===== config.mk =====
export PLATFORM = ihp-sg13g2
export DESIGN_NAME = blackjack_engine
export DESIGN_NICKNAME = d
export VERILOG_FILES = /design/src/rtl/blackjack_engine.sv
export SDC_FILE = /design/constraint.sdc
export NUM_CORES = 1
export LEC_CHECK = 0
export ABC_CLOCK_PERIOD_IN_PS = 4500
export BUFFER_PORTS_ARGS = -buffer_cell sg13g2_buf_2
export CAP_MARGIN = 5
export CORE_ASPECT_RATIO = 0.7
export CORE_MARGIN = 20
export CORE_UTILIZATION = 65
export DETAILED_ROUTE_END_ITERATION = 10
export HOLD_SLACK_MARGIN = 0.1
export PLACE_DENSITY_LB_ADDON = 0.3
export SYNTH_ARGS = -nofsm -noshare
export SYNTH_HDL_FRONTEND = slang
export SYNTH_SLANG_ARGS = --single-unit

===== constraint.sdc =====
create_clock -name clk -period 4.5 [get_ports clk]
set_input_delay 0.675 -clock clk [delete_from_list [all_inputs] [get_ports clk]]
set_output_delay 0.675 -clock clk [all_outputs]
set_load 0.01 [all_outputs]

===== src/rtl/blackjack_engine.sv =====
// Single-table blackjack round controller: LFSR card source, player hit/stand loop,
// automatic dealer play, round resolution and a saturating score counter.
module blackjack_engine #(
    parameter int unsigned MAX_CARDS    = 6,
    parameter int unsigned SCORE_W      = 5,
    parameter logic [15:0] LFSR_SEED    = 16'hACE1,
    parameter int unsigned DEALER_STAND = 17
) (
    input  logic                   clk,
    input  logic                   rst,
    input  logic                   deal_i,
    input  logic                   hit_i,
    input  logic                   stand_i,
    input  logic                   inj_valid_i,
    input  logic [3:0]             inj_card_i,
    output logic [4*MAX_CARDS-1:0] player_cards_o,
    output logic [4*MAX_CARDS-1:0] dealer_cards_o,
    output logic [6:0]             player_sum_o,
    output logic [6:0]             dealer_sum_o,
    output logic                   hole_hidden_o,
    output logic [2:0]             result_o,
    output logic [SCORE_W-1:0]     score_o,
    output logic                   busy_o
);

    localparam int unsigned CntW = $clog2(MAX_CARDS + 1);
    localparam logic [CntW-1:0] MaxCnt = CntW'(MAX_CARDS);
    localparam logic [6:0] StandSum = 7'(DEALER_STAND);
    localparam logic [SCORE_W-1:0] ScoreMax = {SCORE_W{1'b1}};

    localparam logic [2:0] ResNone = 3'd0;
    localparam logic [2:0] ResLose = 3'd1;
    localparam logic [2:0] ResWin  = 3'd2;
    localparam logic [2:0] ResDraw = 3'd3;
    localparam logic [2:0] ResBj   = 3'd4;

    typedef enum logic [2:0] {
        StIdle, StDeal, StPlayer, StPDraw, StDealer, StResolve, StDone
    } state_e;

    state_e                 state_q, state_d;
    logic [15:0]            lfsr_q, lfsr_d;
    logic [4*MAX_CARDS-1:0] pcards_q, pcards_d, dcards_q, dcards_d;
    logic [CntW-1:0]        pcnt_q, pcnt_d, dcnt_q, dcnt_d;
    logic [1:0]             deal_cnt_q, deal_cnt_d;
    logic                   hidden_q, hidden_d;
    logic [2:0]             result_q, result_d;
    logic [SCORE_W-1:0]     score_q, score_d;

    logic                   draw_ok;
    logic [3:0]             draw_rank;
    logic [6:0]             psum_q, dsum_q;
    logic                   p_bj, d_bj;
    logic [2:0]             res;

    // Best total of a hand: aces count 1, one of them promoted to 11 when that stays <= 21.
    function automatic logic [6:0] hand_sum(input logic [4*MAX_CARDS-1:0] h);
        logic [6:0] raw;
        logic       ace;
        logic [3:0] r;
        raw = '0;
        ace = 1'b0;
        for (int k = 0; k < MAX_CARDS; k++) begin
            r = h[4*k +: 4];
            if (r >= 4'd10) raw = raw + 7'd10;
            else            raw = raw + {3'b000, r};
            if (r == 4'd1) ace = 1'b1;
        end
        if (ace && (raw + 7'd10 <= 7'd21)) raw = raw + 7'd10;
        return raw;
    endfunction

    assign draw_ok   = inj_valid_i || ((lfsr_q[3:0] != 4'd0) && (lfsr_q[3:0] <= 4'd13));
    assign draw_rank = inj_valid_i ? inj_card_i : lfsr_q[3:0];
    assign psum_q    = hand_sum(pcards_q);
    assign dsum_q    = hand_sum(dcards_q);
    assign p_bj      = (pcnt_q == CntW'(2)) && (psum_q == 7'd21);
    assign d_bj      = (dcnt_q == CntW'(2)) && (dsum_q == 7'd21);

    // Round outcome, evaluated on the settled hands while in RESOLVE.
    always_comb begin
        res = ResLose;
        if (psum_q > 7'd21)       res = ResLose;
        else if (p_bj)            res = d_bj ? ResDraw : ResBj;
        else if (d_bj)            res = ResLose;
        else if (dsum_q > 7'd21)  res = ResWin;
        else if (psum_q == dsum_q) res = ResDraw;
        else if (psum_q > dsum_q) res = ResWin;
        else                      res = ResLose;
    end

    // Next-state logic: FSM, card placement, LFSR step, result and score update.
    always_comb begin
        state_d    = state_q;
        lfsr_d     = {1'b0, lfsr_q[15:1]} ^ (lfsr_q[0] ? 16'hB400 : 16'h0000);
        pcards_d   = pcards_q;
        dcards_d   = dcards_q;
        pcnt_d     = pcnt_q;
        dcnt_d     = dcnt_q;
        deal_cnt_d = deal_cnt_q;
        hidden_d   = hidden_q;
        result_d   = result_q;
        score_d    = score_q;
        unique case (state_q)
            StIdle, StDone: begin
                if (deal_i) begin
                    state_d    = StDeal;
                    pcards_d   = '0;
                    dcards_d   = '0;
                    pcnt_d     = '0;
                    dcnt_d     = '0;
                    deal_cnt_d = '0;
                    hidden_d   = 1'b1;
                    result_d   = ResNone;
                end
            end
            StDeal: begin
                if (draw_ok) begin
                    // Alternate P0, D0, P1, D1.
                    if (deal_cnt_q[0]) begin
                        dcards_d[4*dcnt_q +: 4] = draw_rank;
                        dcnt_d = dcnt_q + 1'b1;
                    end else begin
                        pcards_d[4*pcnt_q +: 4] = draw_rank;
                        pcnt_d = pcnt_q + 1'b1;
                    end
                    deal_cnt_d = deal_cnt_q + 2'd1;
                    if (deal_cnt_q == 2'd3) begin
                        if (hand_sum(pcards_d) == 7'd21 || hand_sum(dcards_d) == 7'd21) begin
                            state_d  = StResolve;
                            hidden_d = 1'b0;
                        end else begin
                            state_d = StPlayer;
                        end
                    end
                end
            end
            StPlayer: begin
                if (stand_i) begin
                    state_d  = StDealer;
                    hidden_d = 1'b0;
                end else if (hit_i) begin
                    state_d = StPDraw;
                end
            end
            StPDraw: begin
                if (draw_ok) begin
                    pcards_d[4*pcnt_q +: 4] = draw_rank;
                    pcnt_d = pcnt_q + 1'b1;
                    if (hand_sum(pcards_d) > 7'd21) begin
                        state_d  = StResolve;
                        hidden_d = 1'b0;
                    end else if (pcnt_d == MaxCnt) begin
                        state_d  = StDealer;
                        hidden_d = 1'b0;
                    end else begin
                        state_d = StPlayer;
                    end
                end
            end
            StDealer: begin
                if (dsum_q < StandSum && dcnt_q < MaxCnt) begin
                    if (draw_ok) begin
                        dcards_d[4*dcnt_q +: 4] = draw_rank;
                        dcnt_d = dcnt_q + 1'b1;
                    end
                end else begin
                    state_d = StResolve;
                end
            end
            StResolve: begin
                result_d = res;
                state_d  = StDone;
                unique case (res)
                    ResBj:   score_d = (score_q >= ScoreMax - 1'b1) ? ScoreMax : score_q + 2'd2;
                    ResWin:  score_d = (score_q == ScoreMax) ? ScoreMax : score_q + 1'b1;
                    ResLose: score_d = (score_q == '0) ? '0 : score_q - 1'b1;
                    default: score_d = score_q;
                endcase
            end
            default: state_d = StIdle;
        endcase
    end

    // State registers with synchronous reset; reset aborts any round in progress.
    always_ff @(posedge clk) begin
        if (rst) begin
            state_q    <= StIdle;
            lfsr_q     <= LFSR_SEED;
            pcards_q   <= '0;
            dcards_q   <= '0;
            pcnt_q     <= '0;
            dcnt_q     <= '0;
            deal_cnt_q <= '0;
            hidden_q   <= 1'b0;
            result_q   <= ResNone;
            score_q    <= '0;
        end else begin
            state_q    <= state_d;
            lfsr_q     <= lfsr_d;
            pcards_q   <= pcards_d;
            dcards_q   <= dcards_d;
            pcnt_q     <= pcnt_d;
            dcnt_q     <= dcnt_d;
            deal_cnt_q <= deal_cnt_d;
            hidden_q   <= hidden_d;
            result_q   <= result_d;
            score_q    <= score_d;
        end
    end

    // Display view: hole card and dealer total are concealed until revealed.
    always_comb begin
        dealer_cards_o = dcards_q;
        if (hidden_q) dealer_cards_o[7:4] = 4'h0;
        dealer_sum_o   = hidden_q ? 7'd0 : dsum_q;
    end

    assign player_cards_o = pcards_q;
    assign player_sum_o   = psum_q;
    assign hole_hidden_o  = hidden_q;
    assign result_o       = result_q;
    assign score_o        = score_q;
    assign busy_o         = (state_q == StDeal) || (state_q == StPDraw) ||
                            (state_q == StDealer) || (state_q == StResolve);

endmodule


==> results.py, run 1 <==
metrics = {
    "timing": {
        "slew_viol_final": 0,
        "min_period_ns": 4.36,
        "relSlewSlack_pct": 74.3,
        "whs_ns": 0.256,
        "setup_viol": 0,
        "period_share_pct": 96.8,
        "setup_slack_ns": 0.143,
        "hold_viol_final": 0,
        "tns_ns": 0,
        "fin_worst_skew_ns": 0.00618,
        "worst_pin_slew_ns": 0.644,
        "fmax_mhz": 230,
        "drv_fanout": 1,
    },
    "global_routing": {
        "grt_usage_pct": 14.2,
        "grt_max_degree": 17,
        "grt_pass1_vias": 15200,
        "grt_overflow": 0,
        "grt_pass1_wl_mm": 97.7,
        "grt_antenna_before_repair": 0,
    },
    "power_and_ir_drop": {
        "vdd_ir_drop_max_mv": 4.63,
        "power_density_mw_per_mm2": 136,
        "p_leak_nw": 878,
    },
    "routing": {
        "drc": 0,
        "wl_mm": 64.1,
        "avgViaCountPerCell": 6.90,
        "vias": 16400,
        "ant_nets": 0,
        "wl_per_cell_um": 27.0,
        "dr.pass1.iters": 5,
        "first_iter_violations": 1260,
    },
    "placement": {
        "place_hpwl_mm": 52.1,
        "io_buffers": 79,
        "pre_cts_slack_ns": -0.104,
        "dpl_cell_area_sq_mm": 0.0251,
        "gp_congestion": 0.583,
    },
    "synth": {
        "syn-instance-count": 2298,
        "syn_area_per_cell_sq_um": 11.2,
        "yosysWarnings": 1,
        "synth_area_sq_mm": 0.0257,
        "seq_area_frac_synth_pct": 16.0,
        "synth_top_flop_cell": "dfrbpq_1",
        "synth-seq-cells": 84,
        "synth_cell_type_count": 41,
    },
    "clock_network": {
        "cts_tree": "done",
        "cts.clk_slew.worst_paths_ns": 0.03,
        "h-tree-depth": 4,
        "clockBufferDepth": 2,
        "clockRootBuffer": "buf_8",
        "cts_buffers": 17,
        "hold_buffers": 0,
        "insertion_delay_ns": 0.31,
        "cts_sinks": 84,
    },
    "floorplanning": {
        "io_pins": 82,
        "taps": 0,
        "initial_core_util_pct": 66.7,
        "core_area_sq_mm": 0.0385,
        "fp.dieW_um": 278,
        "dieArea_sq_mm": 0.0573,
        "core.rowCount": 43,
        "die_h_um": 206,
    },
    "worst_hold_path": {
        "min_path_type": "register to register",
    },
    "setup_path": {
        "crit_top_cell": "o21ai_1",
        "crit_path_cell_trace": "buf_1 > buf_1 > nand3_1 > a21oi_1 > a21o_1 > o21ai_1 > a22oi_1 > a21oi_1 > o21ai_1 > nand4_1 > a221oi_1 > xor2_1 > xnor2_1 > buf_2 > nand4_1 > and2_2 > or3_1 > a221oi_1 > mux2_1 > a22oi_1 > o21ai_1 > buf_1 > nand2_2 > o21ai_1",
        "cpMaxStageDelayCell": "dfrbpq_1",
        "crit_required_ns": 4.66,
        "crit_path_end_kind": "register",
        "cpPeakStageDelay_ns": 0.25,
        "cp_max_fo": 8,
        "worstPathArrival_ns": 4.52,
        "worstSetupPathType": "register to register",
        "cp-start-kind": "register",
    },
    "cells_and_area": {
        "drive_gt1_share_pct": 6.99,
        "diodes": 0,
        "final_cell_area_sq_mm": 0.0264,
        "synthToLayoutAreaGrowth_pct": 2.78,
        "nNetsFinal": 2374,
    },
    "run_status": {
        "status": "finished, violations left",
        "violations": "max-fanout violations",
    },
    "job": {
        "maxCapViolCount": 0,
    },
}
-- cells in the mapped netlist (all sizes together) (12+ instances only) --
library cell	n	area, sq um
buf	332	3140
nand2	250	1830
o21ai	221	2000
nor2	219	1600
a21oi	194	1790
nand3	106	962
inv	86	468
dfrbpq	84	4120
and2	77	699
xnor2	73	1060
mux2	71	1290
a21o	62	787
a22oi	61	662
nand2b	61	553
nor3	61	590
a221oi	57	827
or2	50	454
nor2b	44	399
nand4	37	403
and3	36	457
xor2	32	464
nor4	24	327
or3	17	218
nand3b	15	191
and4	13	189
or4	12	174
-- registers in the layout (all words and copies together) (netlist names) --
name / cells
dcards_q: 24
player_cards_o: 24
lfsr_q: 16
score_o: 5
dcnt_q: 3
pcnt_q: 3
result_o: 3
state_q: 3
deal_cnt_q: 2
hole_hidden_o: 1
-- final cells by class --
cell class / instances / area (sq um)
Clock inverter: 12 / 65.3
Inverter: 86 / 470
Clock buffer: 17 / 749
Timing Repair Buffer: 295 / 2380
Tie cell: 86 / 624
Fill cell: 2072 / 12100
Sequential cell: 84 / 4120
Multi-Input combinational cell: 1794 / 18000
-- critical path: cells and delay by family, from the launching register on --
family	cells	cell delay [ns]
simple gates	6	1.07
compound gates	11	1.75
mux	1	0.13
xor+xnor	2	0.34
buf+inv	4	0.66
flops	1	0.25
-- per-layer routing --
layer	routed length, um	part of all wire, %	track usage [%]	up-vias
Metal2	27600	43	30.9	7457
Metal4	4750	7.4	0.740	71
Metal3	30800	48	25.1	924
Metal5	968	1.5	0.515	-
Metal1	-	-	-	7924
-- power breakdown --
group	internal (mW)	switching [mW]
Combinational	0.630	1.06
Clock	0.540	0.271
Sequential	1.06	0.0359
Total	2.23	1.37
-- what timing repair did --
item,CTS,global route
setup endpoints to repair,0,45
gates resized for setup,0,21
setup buffers,0,55
-- cell usage in the layout (no fill, tap or decap), drive strengths merged --
cell	netlist	routed
a21o	62	62
a21oi	194	194
a221oi	57	57
a22oi	61	61
and2	77	77
and3	36	36
and4	13	13
buf	332	312
dfrbpq	84	84
inv	86	98
mux2	71	71
mux4	1	1
nand2	250	250
nand2b	61	61
nand3	106	106
nand3b	15	15
nand4	37	37
nor2	219	219
nor2b	44	44
nor3	61	61
nor4	24	24
o21ai	221	221
or2	50	50
or3	17	17
or4	12	12
tiehi	1	84
tielo	1	2
xnor2	73	73
xor2	32	32
-- per-stage QoR --
step / power (mW) / util, % / cells
4_1_cts: 3.47 / 67.2 / 2319
6_report: 3.60 / 68.5 / 2374
3_5_place_dp: 2.65 / 65.1 / 2290
5_1_grt: 3.77 / 68.5 / 2374
3_3_place_gp: 2.60 / 65.1 / 2290
2_1_floorplan: 2.42 / - / 2382
-- path summary, 6_finish.rpt --
kind / start / to / slack [ns] / cells after the start
max: dcards_q[7] / dcards_q[15] / 0.14 / 24
min: lfsr_q[10] / lfsr_q[9] / 0.26 / 1
max reg2reg: dcards_q[7] / dcards_q[15] / 0.14 / 24
min reg2reg: lfsr_q[10] / lfsr_q[9] / 0.26 / 1
-- kinds of logic after synthesis --
kind of cell	Yosys count	share of synthesized area, %
AO/OA/AOI/OAI	595	23.6
XOR/XNOR	105	5.93
buffers and inverters	418	14.0
flip-flops	84	16.0
multiplexers	72	5.17
other	2	0.0565
AND/OR/NAND/NOR	1022	35.2
(Power assumes the default switching activity.)
==> run 2: changes to the inputs <==
--- a/config.mk
+++ b/config.mk
@@ -9,11 +9,11 @@
 export BUFFER_PORTS_ARGS = -buffer_cell sg13g2_buf_2
 export CAP_MARGIN = 5
 export CORE_ASPECT_RATIO = 0.7
-export CORE_MARGIN = 20
+export CORE_MARGIN = 30
 export CORE_UTILIZATION = 65
 export DETAILED_ROUTE_END_ITERATION = 10
 export HOLD_SLACK_MARGIN = 0.1
-export PLACE_DENSITY_LB_ADDON = 0.3
+export PLACE_DENSITY = 0.82
 export SYNTH_ARGS = -nofsm -noshare
 export SYNTH_HDL_FRONTEND = slang
 export SYNTH_SLANG_ARGS = --single-unit
==> run 2 against run 1 <==
  * The flow still finishes with violations (max-fanout violations)
  * Sequential power about the same
  * Sequential share of layout area fell by 0.10 points
  * Via count up 1.9%
  * Non-clock buffer count is 20 higher
  * Combinational power increased by 2%
  * Clock-buffer cell count unchanged
  * Worst hold slack better by 0.0041 ns
  * Worst setup slack improved by 0.038 ns
  * Total power grew 1.1%
  * Critical path type unchanged
  * Critical endpoint is now score_o[3]
  * Largest cell class unchanged
  * Highest routed layer unchanged
==> results.py, run 2 (synthesis gave the netlist of run 1 again) <==
metrics = {
    "floorplanning": {
        "core_area_sq_mm": 0.0385,
        "taps": 0,
        "die_h_um": 226,
        "dieArea_sq_mm": 0.0674,
        "initial_core_util_pct": 66.7,
        "io_pins": 82,
        "core.rowCount": 43,
        "fp.dieW_um": 298,
    },
    "global_routing": {
        "grt_usage_pct": 12.3,
        "grt_pass1_wl_mm": 100,
        "grt_overflow": 0,
        "grt_pass1_vias": 15100,
        "grt_antenna_before_repair": 0,
        "grt_max_degree": 17,
    },
    "setup_path": {
        "crit_required_ns": 4.67,
        "crit_top_cell": "buf_1",
        "cpPeakStageDelay_ns": 0.25,
        "crit_path_end_kind": "register",
        "cp_max_fo": 6,
        "worstSetupPathType": "register to register",
        "cp-start-kind": "register",
        "worstPathArrival_ns": 4.49,
        "cpMaxStageDelayCell": "a221oi_1",
    },
    "routing": {
        "wl_mm": 66.8,
        "first_iter_violations": 1483,
        "wl_per_cell_um": 27.9,
        "vias": 16700,
        "drc": 0,
        "avgViaCountPerCell": 6.97,
        "ant_nets": 0,
        "dr.pass1.iters": 5,
    },
    "timing": {
        "period_share_pct": 96.0,
        "min_period_ns": 4.32,
        "slew_viol_final": 0,
        "drv_fanout": 1,
        "fin_worst_skew_ns": 0.00609,
        "relSlewSlack_pct": 75.3,
        "hold_viol_final": 0,
        "fmax_mhz": 232,
        "whs_ns": 0.260,
        "setup_viol": 0,
        "worst_pin_slew_ns": 0.618,
    },
    "clock_network": {
        "insertion_delay_ns": 0.30,
        "cts_buffers": 17,
        "cts_sinks": 84,
        "clockRootBuffer": "buf_8",
        "clockBufferDepth": 2,
        "cts_tree": "done",
        "h-tree-depth": 4,
        "hold_buffers": 0,
        "cts.clk_slew.worst_paths_ns": 0.03,
    },
    "power_and_ir_drop": {
        "p_leak_nw": 873,
        "power_density_mw_per_mm2": 137,
        "power_mw": 3.64,
        "vdd_ir_drop_max_mv": 16.9,
    },
    "cells_and_area": {
        "layout_commonest_cell": "nand2_1",
        "nNetsFinal": 2394,
        "drive_gt1_share_pct": 7.27,
        "final_cell_mix": "nand2_1 (240), o21ai_1 (221), nor2_1 (214)",
        "utilization_pct": 69.0,
        "final_cell_area_sq_mm": 0.0266,
        "diodes": 0,
        "synthToLayoutAreaGrowth_pct": 3.51,
        "num-fill-cells": 2023,
    },
    "run_status": {
        "violations": "max-fanout violations",
        "status": "finished, violations left",
    },
    "job": {
        "maxCapViolCount": 0,
    },
    "placement": {
        "place_hpwl_mm": 53.6,
        "io_buffers": 79,
        "dpl_cell_area_sq_mm": 0.0250,
        "gp_congestion": 0.541,
    },
    "worst_hold_path": {
        "min_path_type": "register to register",
    },
}
-- run 2: cell count changes in the layout (fill, tap and decap cells not counted), moves of 2 or more --
cell and change:
or2_2 -2, buf_2 +3, buf_1 +13, or2_1 +2, buf_4 +4
-- run 2: worst paths after layout --
path	startpoint	end	slack (ns)	depth (start not counted)
max	dcards_q[6]	score_o[3]	0.18	28
min	lfsr_q[4]	lfsr_q[3]	0.26	1
max reg2reg	dcards_q[6]	score_o[3]	0.18	28
min reg2reg	lfsr_q[4]	lfsr_q[3]	0.26	1
-- run 2: per-stage QoR --
step           cells  setup TNS (ns)  setup slack [ns]
2_1_floorplan   2382               0             0.506
3_3_place_gp    2277        -0.00553          -0.00553
3_5_place_dp    2277          -0.695            -0.212
4_1_cts         2316        -0.00388          -0.00388
5_1_grt         2394           -1.25           -0.0823
6_report        2394               0             0.182
-- run 2: timing repair --
action                                  4_1_cts  5_1_grt
endpoints found under the setup margin       28       47
pin swaps                                     6       46
setup buffers                                10       78
gates resized for setup                       0       29
-- run 2: layer usage --
layer | wire length, um | global-route usage, %
Metal5 | 710 | 0.242
Metal4 | 5560 | 0.608
Metal3 | 31700 | 21.6
Metal2 | 28800 | 27.2
-- run 2: power by group --
part / internal (mW) / switching [mW]
logic: 0.656 / 1.07
registers: 1.06 / 0.0375
clock network: 0.540 / 0.274
-- run 2: layout make-up --
cell class	instances	area [sq um]	share of cell area, %
Tie cell	86	624	2.35
Clock inverter	12	65.3	0.246
Inverter	86	468	1.76
Sequential cell	84	4120	15.5
Multi-Input combinational cell	1794	18000	67.7
Clock buffer	17	749	2.82
Timing Repair Buffer	315	2560	9.61
-- run 2: critical path, delay by kind of cell, from the launching register on --
kind,cells,cell delay (ns)
multiplexers,2,0.37
AND/OR/NAND/NOR,6,0.82
flip-flops,1,0.22
buffers and inverters,7,0.78
AO/OA/AOI/OAI,9,1.40
XOR/XNOR,4,0.61
==> run 3: changes to the inputs <==
--- a/config.mk
+++ b/config.mk
@@ -6,12 +6,12 @@
 export NUM_CORES = 1
 export LEC_CHECK = 0
 export ABC_CLOCK_PERIOD_IN_PS = 4500
-export BUFFER_PORTS_ARGS = -buffer_cell sg13g2_buf_2
 export CAP_MARGIN = 5
 export CORE_ASPECT_RATIO = 0.7
 export CORE_MARGIN = 30
-export CORE_UTILIZATION = 65
+export CORE_UTILIZATION = 68
 export DETAILED_ROUTE_END_ITERATION = 10
+export DONT_BUFFER_PORTS = 1
 export HOLD_SLACK_MARGIN = 0.1
 export PLACE_DENSITY = 0.82
 export SYNTH_ARGS = -nofsm -noshare
==> run 3 against run 2 <==
  * The flow still finishes with violations (max-fanout violations)
  * Fmax fell by 0.70%
  * Non-clock buffer count fell by 119
  * Register-to-register slack got worse by 0.03 ns
  * Total power fell by 1.2%
  * Final cell count fell by 5.0%
  * Clock-buffer cell count did not move
==> results.py, run 3 (synthesis gave the netlist of run 1 again) <==
metrics = {
    "routing": {
        "top_layer_used": "Metal5",
        "wl_per_cell_um": 28.8,
        "routed-wl-metal3_mm": 32.5,
        "drc": 0,
        "avgViaCountPerCell": 7.20,
        "metal4WireLength_mm": 5.59,
        "dr.pass1.iters": 5,
        "metal2Wirelength_mm": 26.9,
        "ant_nets": 0,
        "vias": 16400,
        "first_iter_violations": 1413,
        "wl_mm": 65.5,
    },
    "placement": {
        "io_buffers": 0,
        "place_hpwl_mm": 52.4,
        "gp_congestion": 0.545,
        "placed_cells": 2191,
    },
    "clock_network": {
        "hold_buffers": 0,
        "cts.clk_slew.worst_paths_ns": 0.03,
        "h-tree-depth": 4,
        "clockBufferDepth": 2,
        "clockRootBuffer": "buf_8",
        "cts_tree": "done",
        "cts_sinks": 84,
        "cts_buffers": 17,
        "insertion_delay_ns": 0.31,
    },
    "cells_and_area": {
        "multi_input_area_sq_mm": 0.0180,
        "synthToLayoutAreaGrowth_pct": -0.678,
        "nNetsFinal": 2275,
        "drive_gt1_share_pct": 3.60,
        "layout_commonest_cell": "nand2_1",
        "num-fill-cells": 1950,
        "diodes": 0,
        "final_cell_mix": "nand2_1 (243), o21ai_1 (221), nor2_1 (215)",
        "stdcell_count": 2275,
        "final-seq-area_sq_mm": 0.00412,
    },
    "setup_path": {
        "cp_max_fo": 8,
        "r2r_cells": 25,
        "worstSetupPathType": "register to register",
        "worstPathArrival_ns": 4.53,
        "regToRegEndpoint": "score_o[2]",
        "cp-start-kind": "register",
        "rrSetupSlack_ns": 0.15,
        "crit_required_ns": 4.69,
        "r2r-start": "player_cards_o[2]",
        "crit_path_end_kind": "register",
        "endpoint": "score_o[2]",
        "cp-startpoint": "player_cards_o[2]",
    },
    "worst_hold_path": {
        "min_path_type": "register to register",
        "whs_path_depth": 1,
    },
    "timing": {
        "setup_viol": 0,
        "hold_viol_final": 0,
        "worst_pin_slew_ns": 0.833,
        "relSlewSlack_pct": 66.8,
        "slew_viol_final": 0,
        "drv_fanout": 1,
        "fmax_mhz": 230,
        "period_share_pct": 96.6,
        "fin_worst_skew_ns": 0.0124,
        "min_period_ns": 4.35,
    },
    "floorplanning": {
        "core_area_sq_mm": 0.0368,
        "die_h_um": 223,
        "initial_core_util_pct": 69.8,
        "taps": 0,
        "dieArea_sq_mm": 0.0651,
        "io_pins": 82,
        "core.rowCount": 42,
        "fp.dieW_um": 292,
    },
    "global_routing": {
        "grt_antenna_before_repair": 0,
        "grt_usage_pct": 12.6,
        "grt_pass1_wl_mm": 98.2,
        "grt_max_degree": 62,
        "grt_overflow": 0,
        "grt_pass1_vias": 15000,
    },
    "run_status": {
        "status": "finished, violations left",
        "violations": "max-fanout violations",
    },
    "power_and_ir_drop": {
        "power_mw": 3.60,
        "p_leak_nw": 821,
        "vdd_ir_drop_max_mv": 3.57,
        "power_density_mw_per_mm2": 141,
    },
    "job": {
        "maxCapViolCount": 0,
    },
}
[run 3: area by class of cell]
cell class	instances	area share [%]
Sequential cell	84	16.1
Inverter	86	1.83
Timing Repair Buffer	196	5.86
Clock buffer	17	2.94
Multi-Input combinational cell	1794	70.5
Tie cell	86	2.44
Clock inverter	12	0.256
[run 3: per-layer routing]
| metal | GRT usage, % | vias to the layer above |
|---|---|---|
| Metal1 | - | 7721 |
| Metal2 | 27.0 | 7481 |
| Metal3 | 23.0 | 1127 |
| Metal4 | 0.594 | 49 |
| Metal5 | 0.111 | - |
[run 3: worst max-delay path, cell delays in order, from the launching register on]
cell	delay, ns
dfrbpq_1	0.25
o21ai_1	0.20
a221oi_1	0.19
o21ai_1	0.39
a21o_1	0.21
and3_2	0.16
xnor2_1	0.25
o21ai_1	0.18
and3_2	0.14
mux2_1	0.12
o21ai_1	0.17
nand3_1	0.18
a221oi_1	0.18
buf_2	0.16
buf_1	0.13
or3_1	0.11
a221oi_1	0.06
buf_2	0.10
a21oi_1	0.11
nand3b_1	0.11
a22oi_1	0.20
buf_2	0.18
nor3_2	0.06
o21ai_1	0.10
nand4_1	0.14
a21o_1	0.14
[run 3: worst min path at each step]
| stage | from | to | slack, ns |
|---|---|---|---|
| finish | lfsr_q[15] | lfsr_q[14] | 0.26 |
| global route | lfsr_q[15] | lfsr_q[14] | 0.26 |
| CTS | lfsr_q[15] | lfsr_q[14] | 0.26 |
| detailed placement | lfsr_q[10] | lfsr_q[9] | 0.26 |
| global placement | lfsr_q[15] | lfsr_q[14] | 0.25 |
| floorplan | lfsr_q[15] | lfsr_q[14] | 0.25 |
[run 3: power breakdown]
part           internal [mW]  total [mW]  switching [mW]
Sequential              1.06        1.09          0.0361
Combinational          0.602        1.68            1.08
Clock                  0.540       0.823           0.282
[run 3: repair_timing]
| action | in CTS | in global routing |
|---|---|---|
| hold endpoints to repair | 0 | 0 |
| setup buffers | 2 | 53 |
| resized for setup | 0 | 17 |
| pin swaps | 1 | 30 |
| cloned | 0 | 0 |
| endpoints found under the setup margin | 1 | 43 |
[run 3: per-stage QoR]
step	worst slack (ns)	util [%]	TNS (ns)	hold slack (ns)	area (sq um)
after floorplan	0.506	-	0	0.246	26300
after global placement	0.0989	65.8	0	0.250	24200
after detailed placement	-0.0514	65.8	-0.0880	0.257	24200
after CTS	0.0423	68.0	0	0.259	25000
after global routing	-0.109	69.4	-0.312	0.258	25500
final	0.151	69.4	0	0.265	25500
